$ cat src/rtl/seven_seg_scan_decoder.sv
// seven_seg_scan_decoder: read-back monitor for a multiplexed 7-seg bus.
// Recovers per-digit hex nibbles once each digit's code has settled.
`timescale 1ns/1ps
module seven_seg_scan_decoder #(
  parameter int NUM_DIGITS       = 4,
  parameter int STABLE_CYCLES    = 4,
  parameter bit ANODE_ACTIVE_LOW = 1'b1,
  localparam int DW = (NUM_DIGITS > 1) ? $clog2(NUM_DIGITS) : 1
) (
  input  logic                    clk,
  input  logic                    reset,
  input  logic [6:0]              seg_in,
  input  logic [NUM_DIGITS-1:0]   an_in,
  output logic [4*NUM_DIGITS-1:0] value_out,
  output logic [NUM_DIGITS-1:0]   digit_valid,
  output logic                    bad_code,
  output logic [DW-1:0]           bad_digit,
  output logic                    frame_done
);

  typedef enum logic [1:0] {IDLE, TRACK, LOCKED} state_t;

  localparam logic [7:0] SC = 8'(STABLE_CYCLES);

  logic [6:0]            s_seg;
  logic [6:0]            p_seg;
  logic [NUM_DIGITS-1:0] s_an;
  logic [NUM_DIGITS-1:0] sel;
  logic [NUM_DIGITS-1:0] p_sel;
  logic [NUM_DIGITS-1:0] mask;
  logic [NUM_DIGITS-1:0] mask_set;
  state_t                state;
  state_t                state_n;
  logic [7:0]            cnt;
  logic [7:0]            cnt_n;
  logic                  onehot;
  logic                  changed;
  logic                  capture;
  logic [DW-1:0]         dig;
  logic [3:0]            nib;
  logic                  is_hex;
  logic                  is_blank;

  always_ff @(posedge clk or posedge reset) begin
    if (reset) begin
      s_seg <= '0;
      s_an  <= '0;
    end else begin
      s_seg <= seg_in;
      s_an  <= an_in;
    end
  end

  assign sel     = ANODE_ACTIVE_LOW ? ~s_an : s_an;
  assign onehot  = $onehot(sel);
  assign changed = (sel != p_sel) || (s_seg != p_seg);

  always_ff @(posedge clk or posedge reset) begin
    if (reset) begin
      state <= IDLE;
      cnt   <= '0;
      p_sel <= '0;
      p_seg <= '0;
    end else begin
      state <= state_n;
      cnt   <= cnt_n;
      p_sel <= sel;
      p_seg <= s_seg;
    end
  end

  // counter saturates at SC; LOCKED with no change simply holds
  always_comb begin
    state_n = state;
    cnt_n   = cnt;
    capture = 1'b0;
    if (!onehot) begin
      state_n = IDLE;
      cnt_n   = '0;
    end else if (state == IDLE || changed) begin
      state_n = TRACK;
      cnt_n   = 8'd1;
    end else if (state == TRACK) begin
      cnt_n = (cnt == SC) ? cnt : cnt + 8'd1;
    end
    if (onehot && state_n == TRACK && cnt_n == SC) begin
      capture = 1'b1;
      state_n = LOCKED;
    end
  end

  always_comb begin
    dig = '0;
    for (int i = 0; i < NUM_DIGITS; i++)
      if (sel[i]) dig = DW'(i);
    nib    = 4'h0;
    is_hex = 1'b1;
    unique case (s_seg)
      7'h40:   nib = 4'h0;
      7'h79:   nib = 4'h1;
      7'h24:   nib = 4'h2;
      7'h30:   nib = 4'h3;
      7'h19:   nib = 4'h4;
      7'h12:   nib = 4'h5;
      7'h02:   nib = 4'h6;
      7'h78:   nib = 4'h7;
      7'h00:   nib = 4'h8;
      7'h10:   nib = 4'h9;
      7'h08:   nib = 4'hA;
      7'h03:   nib = 4'hB;
      7'h46:   nib = 4'hC;
      7'h21:   nib = 4'hD;
      7'h06:   nib = 4'hE;
      7'h0E:   nib = 4'hF;
      default: is_hex = 1'b0;
    endcase
    is_blank = (s_seg == 7'h7F);
    mask_set = mask | (NUM_DIGITS'(1) << dig);
  end

  always_ff @(posedge clk or posedge reset) begin
    if (reset) begin
      value_out   <= '0;
      digit_valid <= '0;
      bad_code    <= 1'b0;
      bad_digit   <= '0;
      frame_done  <= 1'b0;
      mask        <= '0;
    end else begin
      bad_code   <= 1'b0;
      frame_done <= 1'b0;
      if (capture) begin
        digit_valid[dig] <= is_hex;
        if (is_hex)
          value_out[4*dig +: 4] <= nib;
        if (!is_hex && !is_blank) begin
          bad_code  <= 1'b1;
          bad_digit <= dig;
        end
        if (&mask_set) begin
          mask       <= '0;
          frame_done <= 1'b1;
        end else begin
          mask <= mask_set;
        end
      end
    end
  end

endmodule

$ cat config.mk
export PLATFORM = asap7
export DESIGN_NAME = seven_seg_scan_decoder
export DESIGN_NICKNAME = d
export VERILOG_FILES = /design/src/rtl/seven_seg_scan_decoder.sv
export SDC_FILE = /design/constraint.sdc
export NUM_CORES = 1
export LEC_CHECK = 0
export BUFFER_PORTS_ARGS = -buffer_cell BUFx2_ASAP7_75t_R
export CORE_MARGIN = 1
export CORE_UTILIZATION = 55
export CORNER = TC
export CTS_CLUSTER_SIZE = 16
export DETAILED_ROUTE_END_ITERATION = 10
export PLACE_DENSITY = 0.77
export SYNTH_ARGS = -nofsm -noshare
export SYNTH_HDL_FRONTEND = slang
export SYNTH_SLANG_ARGS = --single-unit
$ cat constraint.sdc
# times in ps, capacitances in fF
create_clock -name clk -period 1150 [get_ports clk]
set_clock_uncertainty 15 [all_clocks]
set_input_delay 115 -clock clk [delete_from_list [all_inputs] [get_ports clk]]
set_output_delay 115 -clock clk [all_outputs]
set_load 0.5 [all_outputs]
Word-level counts from Yosys, hierarchy flattened:

Cells that the tools add are included.

* flip-flop bits (word level): 60
* bits of input ports: 13
* word-level logic and storage cells: 83

* $add $sub $neg: 5
* $lt $le $gt $ge: 2
* eq/ne operators: 23
* shift operators: 3
* muxes and demuxes: 22
* bitwise logic cells: 2
* reduce and logical (&&, ||, !) cells: 14

Operators with widths (count)
* $pmux 4 s15: 1
* $eq 7x7->1 const B: 5
* $neg 4->34: 1
* $shift 4x34->16 const A: 1
* $shiftx 4x34->16: 1
* $mux 8: 4
* $eq 7x5->1 const B: 3
* $eq 7x6->1 const B: 3
* $bwmux 16: 1
* $eq 8x3->1 const B: 2
* $reduce_or 16->1: 1
* $eq 7x2->1 const B: 2
* $eq 7x4->1 const B: 2
* $mux 2: 5
* $add 8x1->8 const B: 1
* $mux 1: 8
* $eq 7x3->1 const B: 1
* $logic_not 7->1: 1
* $ne 7x7->1: 1
* $add 1x1->2: 2
* $bwmux 4: 1
* $eq 2x1->1 const B: 2
* $logic_and 1x1->1: 4
* $mux 4: 1
* other kinds (14): 17

Depth between registers and ports, before layout:

Gate-level depths: netlist of the first run.

* depth in word-level cells: 11
* depth in mapped cells: 10
* gate-level depth less buffers: 7

Worst setup path after synthesis of the first run:

OpenSTA, ideal clock, no wires.

* path kind: register to register
* start: register s_seg[4]
* end: register state[0]
* setup time: 28.3 ps
* arrival: 337.0 ps
* data required time: 1106.7 ps
* setup slack: 769.7 ps
* cell stages (with the launch flop): 9
* cell sequence: DFFASRHQNx1 -> XNOR2x2 -> AND4x1 -> AND5x2 -> AND3x2 -> AOI211x1 -> BUFx3 -> AND2x4 -> AOI211x1

* longest elaborated chain between the ends: 9

RTL lines
* start: declaration: RTL line 25 `logic [6:0] s_seg;`
* start signal: assignment: RTL line 49 `s_seg <= seg_in;`
* $ne 7x7->1 *: RTL line 56 `assign changed = (sel != p_sel) || (s_seg != p_seg);`
* $logic_or 1x1->1 *: RTL line 56
* $logic_or 1x1->1 *: RTL line 80 `end else if (state == IDLE || changed) begin`
* $mux 2: RTL line 80
* $mux 2: RTL line 77 `if (!onehot) begin`
* $eq 2x1->1: RTL line 86 `if (onehot && state_n == TRACK && cnt_n == SC) begin`
* $logic_and 1x1->1 (2 in series): RTL line 86
* $mux 2 *: RTL line 86
* via state_n[0]: RTL line 33 `state_t state_n;`
* end signal: assignment: RTL line 65 `state <= state_n;`
* end: declaration: RTL line 32 `state_t state;`

The timed path passes the listed nets; every way through them passes the cells marked *.
A chain may end at the register's enable or synchronous reset.

Final worst setup path of the first run:

* start: register s_an[3]
* end: register value_out[14]

* longest elaborated chain between the ends: 11

RTL lines
* start: declaration: RTL line 27 `logic [NUM_DIGITS-1:0] s_an;`
* start signal: assignment: RTL line 50 `s_an <= an_in;`
* $not 4->4 *: RTL line 54 `assign sel = ANODE_ACTIVE_LOW ? ~s_an : s_an;`
* parallel branches: the longest is 10 deep, another holds $add 2x2->3
* end signal: indexed assignment: RTL line 135 `value_out[4*dig +: 4] <= nib;`
* end: declaration: RTL line 14 `output logic [4*NUM_DIGITS-1:0] value_out,`

Mark *: on every way between the ends.

==> results_dict.tcl, run 1 <==
set metrics [dict create \
    via_count 3309 \
    multiInputGateArea_um2 22.5 \
    cts_tree "built" \
    nNetsFinal 424 \
    setup_violations 0 \
    first_pass_iters 4 \
    routed_wl_um 847 \
    hpwl_um 643 \
    design.core.area_um2 86.3 \
    timing.hold.ws_ps 32.5 \
    ys_seq_area_share_pct 46.3 \
    wl_m2_um 324 \
    critical-path-max-stage-delay_ps 103 \
    final_area_um2 56.1 \
    grt_max_degree 61 \
    numCtsBuffers 9 \
    clk_pin_slew_ps 32 \
    ys_seq_elements 60 \
    m3RoutedLength_um 421 \
    cts.path.max_buffers 2 \
    cts_resized 0 \
    n_antenna_cell 0 \
    fin_ws_ps 710 \
    track_usage_pct 8.13 \
    cts_root_buffer "BUFx2" \
    timing_worst_setup_path_type "flip-flop to flip-flop" \
    htreeDepth 3 \
    die-area_um2 131 \
    fin_util_pct 65.1 \
    die_y_um 11.4 \
    drt_iter0_markers 78 \
    drv_cap 0 \
    rsz0062_at_grt "false" \
    drcViolationCount 0 \
    holdBufCountCts 0 \
    maxSlewHeadroom_pct 19.6 \
    die_x_um 11.4 \
    end_kind "flip-flop" \
    required_ps 1178 \
    critPathMaxFanout 22 \
    grt-ovfl-total 0 \
    finalCriticalPeriod_ps 440 \
    power_density_mw_per_mm2 1690 \
    yosysUniqueCellTypes 46 \
    worstMarginPinSlew_ps 257 \
    wl_per_cell_um 1.76 \
    async_reset_ff_share_pct 100 \
    syn_area_um2 49.1 \
    ys_warn_count 1 \
    hold_viol_final 0 \
    avgSynthCellArea_um2 0.154 \
    viasPerCell 6.88 \
    port_buffers 36 \
    dpl_worst_slack_ps 719 \
    ys.flop_type "DFFASRHQNx1" \
    io_pins 37 \
    syn2layout_area_growth_pct 14.3 \
    postSynthCellCount 318 \
    seqCellArea_um2 22.7 \
    cp-start-kind "flip-flop" \
    layout-drive-gt1-share_pct 31.2 \
    worstHoldPathType "input pin to flip-flop" \
    place_area_um2 54.8 \
    fin_crit_sh_pct 38.3 \
    p_leak_nw 40.3 \
    grt_pass1_vias 3077 \
    fillers 459 \
    status "finished clean" \
    path_delay_family "simple AND/OR/NAND/NOR gates" \
    slew_violations 0 \
    vdd_drop_max_v 0.000607 \
    wl_m4_um 75 \
    critPathSlowestCell "DFFASRHQNx1" \
    gp_congestion 0.567 \
    ant_nets 0 \
    initial_utilization_pct 56.9 \
    rows 34 \
    crit_buf_inv 1 \
    insertion_delay_ps 62 \
    clock.fmax_mhz 2270 \
    critical_path.cell_chain "NOR3x1 -> AND2x2 -> OR3x1 -> AND3x2 -> AOI211x1 -> BUFx3 -> AND3x1 -> OA21x2" \
    cts_sinks 60 \
    cp.arrival_ps 468 \
    finalSetupTns_ps 0 \
    grt_pass1_wl_um 1410 \
    cts_setup_buffers 0 \
]
[final cells by class]
class,count,share of cell area [%]
clock buffers,12,2.21
clock inverters,1,0.130
inverters,50,4.05
multi-input cells,193,40.0
flip-flops and latches,60,40.5
well taps,68,3.53
tie cells,60,4.68
repair buffers,37,4.83
[sequential cells by signal, summed over array words and instances, names as in the netlist]
register / flops
digit_valid: 4
value_out: 16
s_seg: 7
state: 2
bad_code: 1
cnt: 8
bad_digit: 2
mask: 4
frame_done: 1
s_an: 4
p_sel: 4
p_seg: 7
[metal layers]
layer	global-route usage [%]	vias up	part of all wire, %
M4	2.46	30	8.9
M6	0	0	0
M3	16.0	201	50
M1	-	1231	-
M5	2.80	0	3.1
M7	0	-	0
M2	18.8	1847	38
[cell families (layout without fill, tap and decap cells)]
family | count (synthesis) | count (layout) | synth area share (%)
AO/OA/AOI/OAI | 70 | 70 | 19.4
XOR/XNOR | 12 | 12 | 4.04
buffers and inverters | 64 | 100 | 7.78
flip-flops | 60 | 60 | 46.3
other | 1 | 60 | 0.0891
AND/OR/NAND/NOR | 111 | 111 | 22.4
[through the flow]
| step | total power [mW] | std cells |
|---|---|---|
| 2_1_floorplan | 0.0566 | 377 |
| 3_3_place_gp | 0.0569 | 468 |
| 3_5_place_dp | 0.0571 | 468 |
| 4_1_cts | 0.0951 | 481 |
| 5_1_grt | 0.0981 | 481 |
| 6_report | 0.0949 | 481 |
[path summary, 6_finish.rpt]
check,start,end,slack (ps),cells past startpoint
max in group asynchronous,reset,cnt[6],967,2
setup reg to reg,s_an[3],value_out[14],710,8
hold reg to reg,digit_valid[0],digit_valid[0],42,1
hold / removal,seg_in[4],s_seg[4],33,1
setup / recovery,s_an[3],value_out[14],710,8
min in group asynchronous,reset,s_seg[5],91,2
[cell usage in the layout (no fill, tap or decap), types with 4 or more instances in the layout]
cell         netlist  layout
AO31x2            10      10
AND2x2            14      14
AND5x1             5       5
INVx1             48      47
AO21x1            11      11
AND3x1            24      24
TIEHIx1            1      60
OR4x1              6       6
BUFx2              4      45
OA21x2            22      22
NAND2x1            6       6
AOI21x1            6       6
AND4x1            13      13
NOR2x1             9       9
OA211x2            4       4
OAI21x1            4       4
OR5x1              6       6
XNOR2x2            7       7
DFFASRHQNx1       60      60
OR3x1             13      13
[power breakdown]
part	switching [mW]	internal [mW]
Clock	0.0206	0.0183
Combinational	0.00836	0.00472
Sequential	0.00253	0.0403
Total	0.0315	0.0633
[synthesized netlist by cell type, drive strengths merged, types with 9 or more instances]
cell	instances	area share [%]
DFFASRHQN	60	46
INV	50	4.6
AND3	27	4.9
OA21	22	4.6
AND2	15	2.8
BUF	14	3.2
AND4	13	2.7
OR3	13	2.3
AO21	12	2.2
AO31	10	4.8
NOR2	10	1.9
XNOR2	10	3.4
OR4	9	2.0
Power figures use the tool's default switching activity.
==> run 2: changes to the inputs <==
- clock period: 1150 -> 459 ps (I/O delays scaled with it)
==> run 2 against run 1 <==
Compared with the run above:
- maximum frequency is 4.1% higher
- sequential share of layout area is 2.2 points lower
- clock power grew to 2.9 times the previous value
- critical path depth stayed put
- register-to-register slack worse by 670 ps
- final cell count is 8.5% higher
- worst hold slack worse by 18 ps
- non-clock buffer count is 38 higher
- count of clock-buffer cells in the layout is 2 higher
==> results_dict.tcl, run 2 (synthesized netlist as in run 1, its figures left out) <==
set metrics [dict create \
    dpl_worst_slack_ps 38.0 \
    wl_per_cell_um 1.68 \
    port_buffers 36 \
    p_sw_share_pct 32.3 \
    io_pins 37 \
    die_y_um 11.4 \
    grt-ovfl-total 0 \
    cts_tree "built" \
    maxSlewHeadroom_pct 17.7 \
    slew_violations 0 \
    p_clk_share_pct 43.5 \
    largest_reg_flops 16 \
    clock.fmax_mhz 2370 \
    cp-start-kind "flip-flop" \
    grt_pass1_vias 3185 \
    nNetsFinal 462 \
    layout-drive-gt1-share_pct 37.4 \
    fin_crit_sh_pct 92.1 \
    top_regs "value_out x16, cnt x8" \
    cts_sinks 60 \
    hpwl_um 653 \
    m3RoutedLength_um 456 \
    vdd_drop_max_v 0.00152 \
    first_pass_iters 3 \
    end_kind "flip-flop" \
    syn2layout_area_growth_pct 20.9 \
    instances_no_fill 522 \
    cp.arrival_ps 449 \
    drcViolationCount 0 \
    rows 34 \
    gp_congestion 0.549 \
    routed_wl_um 879 \
    insertion_delay_ps 62 \
    fin_ws_ps 36.3 \
    n_antenna_cell 0 \
    comb_power_share_pct 15.5 \
    finalCriticalPeriod_ps 423 \
    fin_util_pct 68.8 \
    setup_violations 0 \
    regMostFlops "value_out" \
    clk_pin_slew_ps 32 \
    final_common_cell "BUFx2" \
    grt_pass1_wl_um 1470 \
    worstHoldPathType "input pin to flip-flop" \
    rsz0062_at_grt "false" \
    drt_iter0_markers 81 \
    power_density_mw_per_mm2 4360 \
    layout_common_cells "BUFx2, DFFASRHQNx1, TIEHIx1, INVx1, AND3x1" \
    htreeDepth 3 \
    cts_resized 0 \
    finalSetupTns_ps 0 \
    switching_power_uw 83.6 \
    timing_worst_setup_path_type "flip-flop to flip-flop" \
    p_leak_nw 43.5 \
    cts_root_buffer "BUFx2" \
    die-area_um2 131 \
    numCtsBuffers 9 \
    hold_viol_final 0 \
    worstMarginPinSlew_ps 263 \
    grt_max_degree 61 \
    status "finished clean" \
    final_area_um2 59.3 \
    design.core.area_um2 86.3 \
    die_x_um 11.4 \
    ant_nets 0 \
    cts.path.max_buffers 2 \
    drv_cap 0 \
    wl_m4_um 77 \
    seq_power_share_pct 41.0 \
    via_count 3425 \
    critPathMaxFanout 22 \
    viasPerCell 6.56 \
    dp.cells 473 \
    place_area_um2 55.2 \
    fillers 460 \
    required_ps 485 \
    track_usage_pct 8.40 \
    initial_utilization_pct 56.9 \
    power.internal_uw 175 \
    wl_m2_um 326 \
]
## run 2: worst paths after layout
| check | startpoint | to | slack (ps) | depth (start not counted) |
|---|---|---|---|---|
| max in group asynchronous | reset | cnt[4] | 346 | 2 |
| max reg2reg | s_an[2] | mask[1] | 36 | 8 |
| min in group asynchronous | reset | s_seg[0] | 20 | 2 |
| max | s_an[2] | mask[1] | 36 | 8 |
| min reg2reg | bad_digit[0] | bad_digit[0] | 44 | 1 |
| min | seg_in[0] | s_seg[0] | 15 | 4 |
## run 2: layer usage
metal	global-route usage, %	part of all wire [%]	vias up
M1	-	-	1311
M2	18.9	37	1888
M3	17.3	52	203
M4	2.28	8.8	23
M5	2.55	2.2	0
M6	0	0	0
M7	0	0	-
## run 2: final cells by class
class	instances	area [um2]	share of cell area, %
well taps	68	1.98	3.34
inverters	50	2.27	3.83
flip-flops and latches	60	22.7	38.3
repair buffers	75	5.55	9.37
clock buffers	14	1.52	2.56
clock inverters	2	0.146	0.246
multi-input cells	193	22.5	37.9
tie cells	60	2.62	4.42
## run 2: power groups by stage
stage | clock network, mW | logic [mW] | registers [mW]
floorplan | 0 | 0.0343 | 0.107
global placement | 0 | 0.0345 | 0.109
detailed placement | 0 | 0.0348 | 0.109
CTS | 0.113 | 0.0395 | 0.106
global route | 0.117 | 0.0420 | 0.106
finish | 0.113 | 0.0400 | 0.106
## run 2: critical path: stages, from the launching register on
cell and delay [ps]:
DFFASRHQNx1 94, NOR2x1 33, AND3x1 37, OR3x1 46, AND3x2 52, AOI211x1 21
BUFx3 44, AND4x1 39, AOI21x1 18
## run 2: metrics by stage
step | total power [mW] | hold WS [ps]
after floorplan | 0.142 | 20.5
after global placement | 0.144 | 36.3
after detailed placement | 0.144 | 36.4
after CTS | 0.258 | 13.6
after global routing | 0.266 | 9.82
final | 0.259 | 14.7
## run 2: what timing repair did
| item | in CTS | in global routing |
|---|---|---|
| hold endpoints to repair | 11 | 0 |
| setup buffers | 0 | 0 |
| hold buffers | 33 | 0 |
==> run 3: changes to the inputs <==
- CTS_BUF_LIST: default -> BUFx8_ASAP7_75t_R
==> run 3 against run 2 <==
Compared with the run above:
- final cell count down 2.1%
- worst setup slack gained 0.94 ps
- clock power is 19% higher
- core utilization fell by 0.41 points
- largest power group unchanged
==> results_dict.tcl, run 3 (synthesized netlist as in run 1, its figures left out) <==
set metrics [dict create \
    status "finished clean" \
    gp_congestion 0.549 \
    cts_setup_buffers 0 \
    drt_iter0_markers 68 \
    fin_crit_sh_pct 91.9 \
    fillers 462 \
    rows 34 \
    grt_max_degree 61 \
    numCtsBuffers 9 \
    top_regs "value_out x16, cnt x8" \
    setup_violations 0 \
    clk_pin_slew_ps 15 \
    fin_util_pct 68.4 \
    critical-path-max-stage-delay_ps 88 \
    die-area_um2 131 \
    cts.path.max_buffers 2 \
    vdd_drop_max_v 0.00165 \
    cts_root_buffer "BUFx8" \
    port_buffers 36 \
    finalCriticalPeriod_ps 422 \
    drcViolationCount 0 \
    timing_worst_setup_path_type "flip-flop to flip-flop" \
    cp.arrival_ps 432 \
    first_pass_iters 2 \
    syn2layout_area_growth_pct 20.1 \
    place_area_um2 55.2 \
    die_y_um 11.4 \
    critPathSlowestCell "DFFASRHQNx1" \
    p_leak_nw 43.5 \
    clock.fmax_mhz 2370 \
    grt_pass1_vias 3113 \
    wl_per_cell_um 1.70 \
    htreeDepth 3 \
    cts_tree "built" \
    track_usage_pct 8.34 \
    multiInputGateArea_um2 22.5 \
    insertion_delay_ps 52 \
    die_x_um 11.4 \
    layout_common_cells "DFFASRHQNx1, TIEHIx1, BUFx2, INVx1, AND3x1" \
    worstMarginPinSlew_ps 278 \
    drv_cap 0 \
    path_delay_family "simple AND/OR/NAND/NOR gates" \
    cts_sinks 60 \
    nNetsFinal 451 \
    design.core.area_um2 86.3 \
    cp-start-kind "flip-flop" \
    finalSetupTns_ps 0 \
    hpwl_um 653 \
    final_area_um2 59.0 \
    layout-drive-gt1-share_pct 35.7 \
    crit_top_cell "AND3x1" \
    cts_resized 0 \
    critPathMaxFanout 22 \
    instances_no_fill 511 \
    dp.cells 473 \
    rsz0062_at_grt "false" \
    worstHoldPathType "input pin to flip-flop" \
    largest_reg_flops 16 \
    maxSlewHeadroom_pct 13.0 \
    crit_buf_inv 0 \
    slew_violations 0 \
    power_uw 280 \
    grt-ovfl-total 0 \
    n_antenna_cell 0 \
    hold_viol_final 0 \
    grt_pass1_wl_um 1450 \
    power_density_mw_per_mm2 4750 \
    via_count 3381 \
    regMostFlops "value_out" \
    ant_nets 0 \
    required_ps 470 \
    critical_path.cell_chain "NOR2x1 -> AND3x1 -> OR3x1 -> AND3x1 -> OA21x2 -> AND4x1" \
    routed_wl_um 870 \
    seqCellArea_um2 22.7 \
    viasPerCell 6.62 \
    initial_utilization_pct 56.9 \
    io_pins 37 \
    end_kind "flip-flop" \
]
[run 3: cell count changes in the layout (fill, tap and decap cells not counted)]
cell,previous run,this run
BUFx8,1,10
INVx1,47,48
BUFx2,79,58
BUFx10,3,0
INVx2,2,5
[run 3: area by class of cell]
| cell class | instances | share of cell area (%) |
|---|---|---|
| well taps | 68 | 3.36 |
| tie cells | 60 | 4.45 |
| multi-input cells | 193 | 38.1 |
| repair buffers | 64 | 8.06 |
| inverters | 50 | 3.86 |
| flip-flops and latches | 60 | 38.6 |
| clock buffers | 10 | 2.97 |
| clock inverters | 6 | 0.618 |
[run 3: through the flow]
step / setup WS, ps / hold WS [ps]
detailed placement: 38.0 / 36.4
finish: 37.3 / 13.6
floorplan: 78.7 / 20.5
CTS: 41.6 / 12.7
global route: 23.2 / 11.7
global placement: 51.4 / 36.3
[run 3: per-layer routing]
metal / track usage (%) / routed length [um] / vias to the layer above
M1: - / - / 1290
M2: 18.8 / 323 / 1870
M3: 16.9 / 445 / 194
M4: 2.52 / 79 / 27
M5: 2.77 / 21 / 0
M6: 0 / 0 / 0
M7: 0 / 0 / -
[run 3: worst paths after layout]
check,startpoint,end,slack (ps),depth (start not counted)
setup / recovery,s_an[3],frame_done,37,6
min in group asynchronous,reset,s_seg[0],24,2
setup reg to reg,s_an[3],frame_done,37,6
hold / removal,seg_in[5],s_seg[5],14,3
hold reg to reg,bad_digit[0],bad_digit[0],45,1
max in group asynchronous,reset,cnt[0],335,2
[run 3: tightest hold or removal path, stage by stage]
cell	delay, ps
BUFx2	15
BUFx2	17
BUFx2	17
[run 3: what timing repair did]
action / 4_1_cts / 5_1_grt
endpoints found under the hold margin: 11 / 0
hold buffers: 22 / 0
setup endpoints to repair: 0 / 0
[run 3: where the power goes]
| part | total [mW] | switching (mW) | internal, mW |
|---|---|---|---|
| logic | 0.0384 | 0.0234 | 0.0150 |
| clock network | 0.135 | 0.0574 | 0.0771 |
| registers | 0.107 | 0.00506 | 0.102 |
| total | 0.280 | 0.0859 | 0.194 |
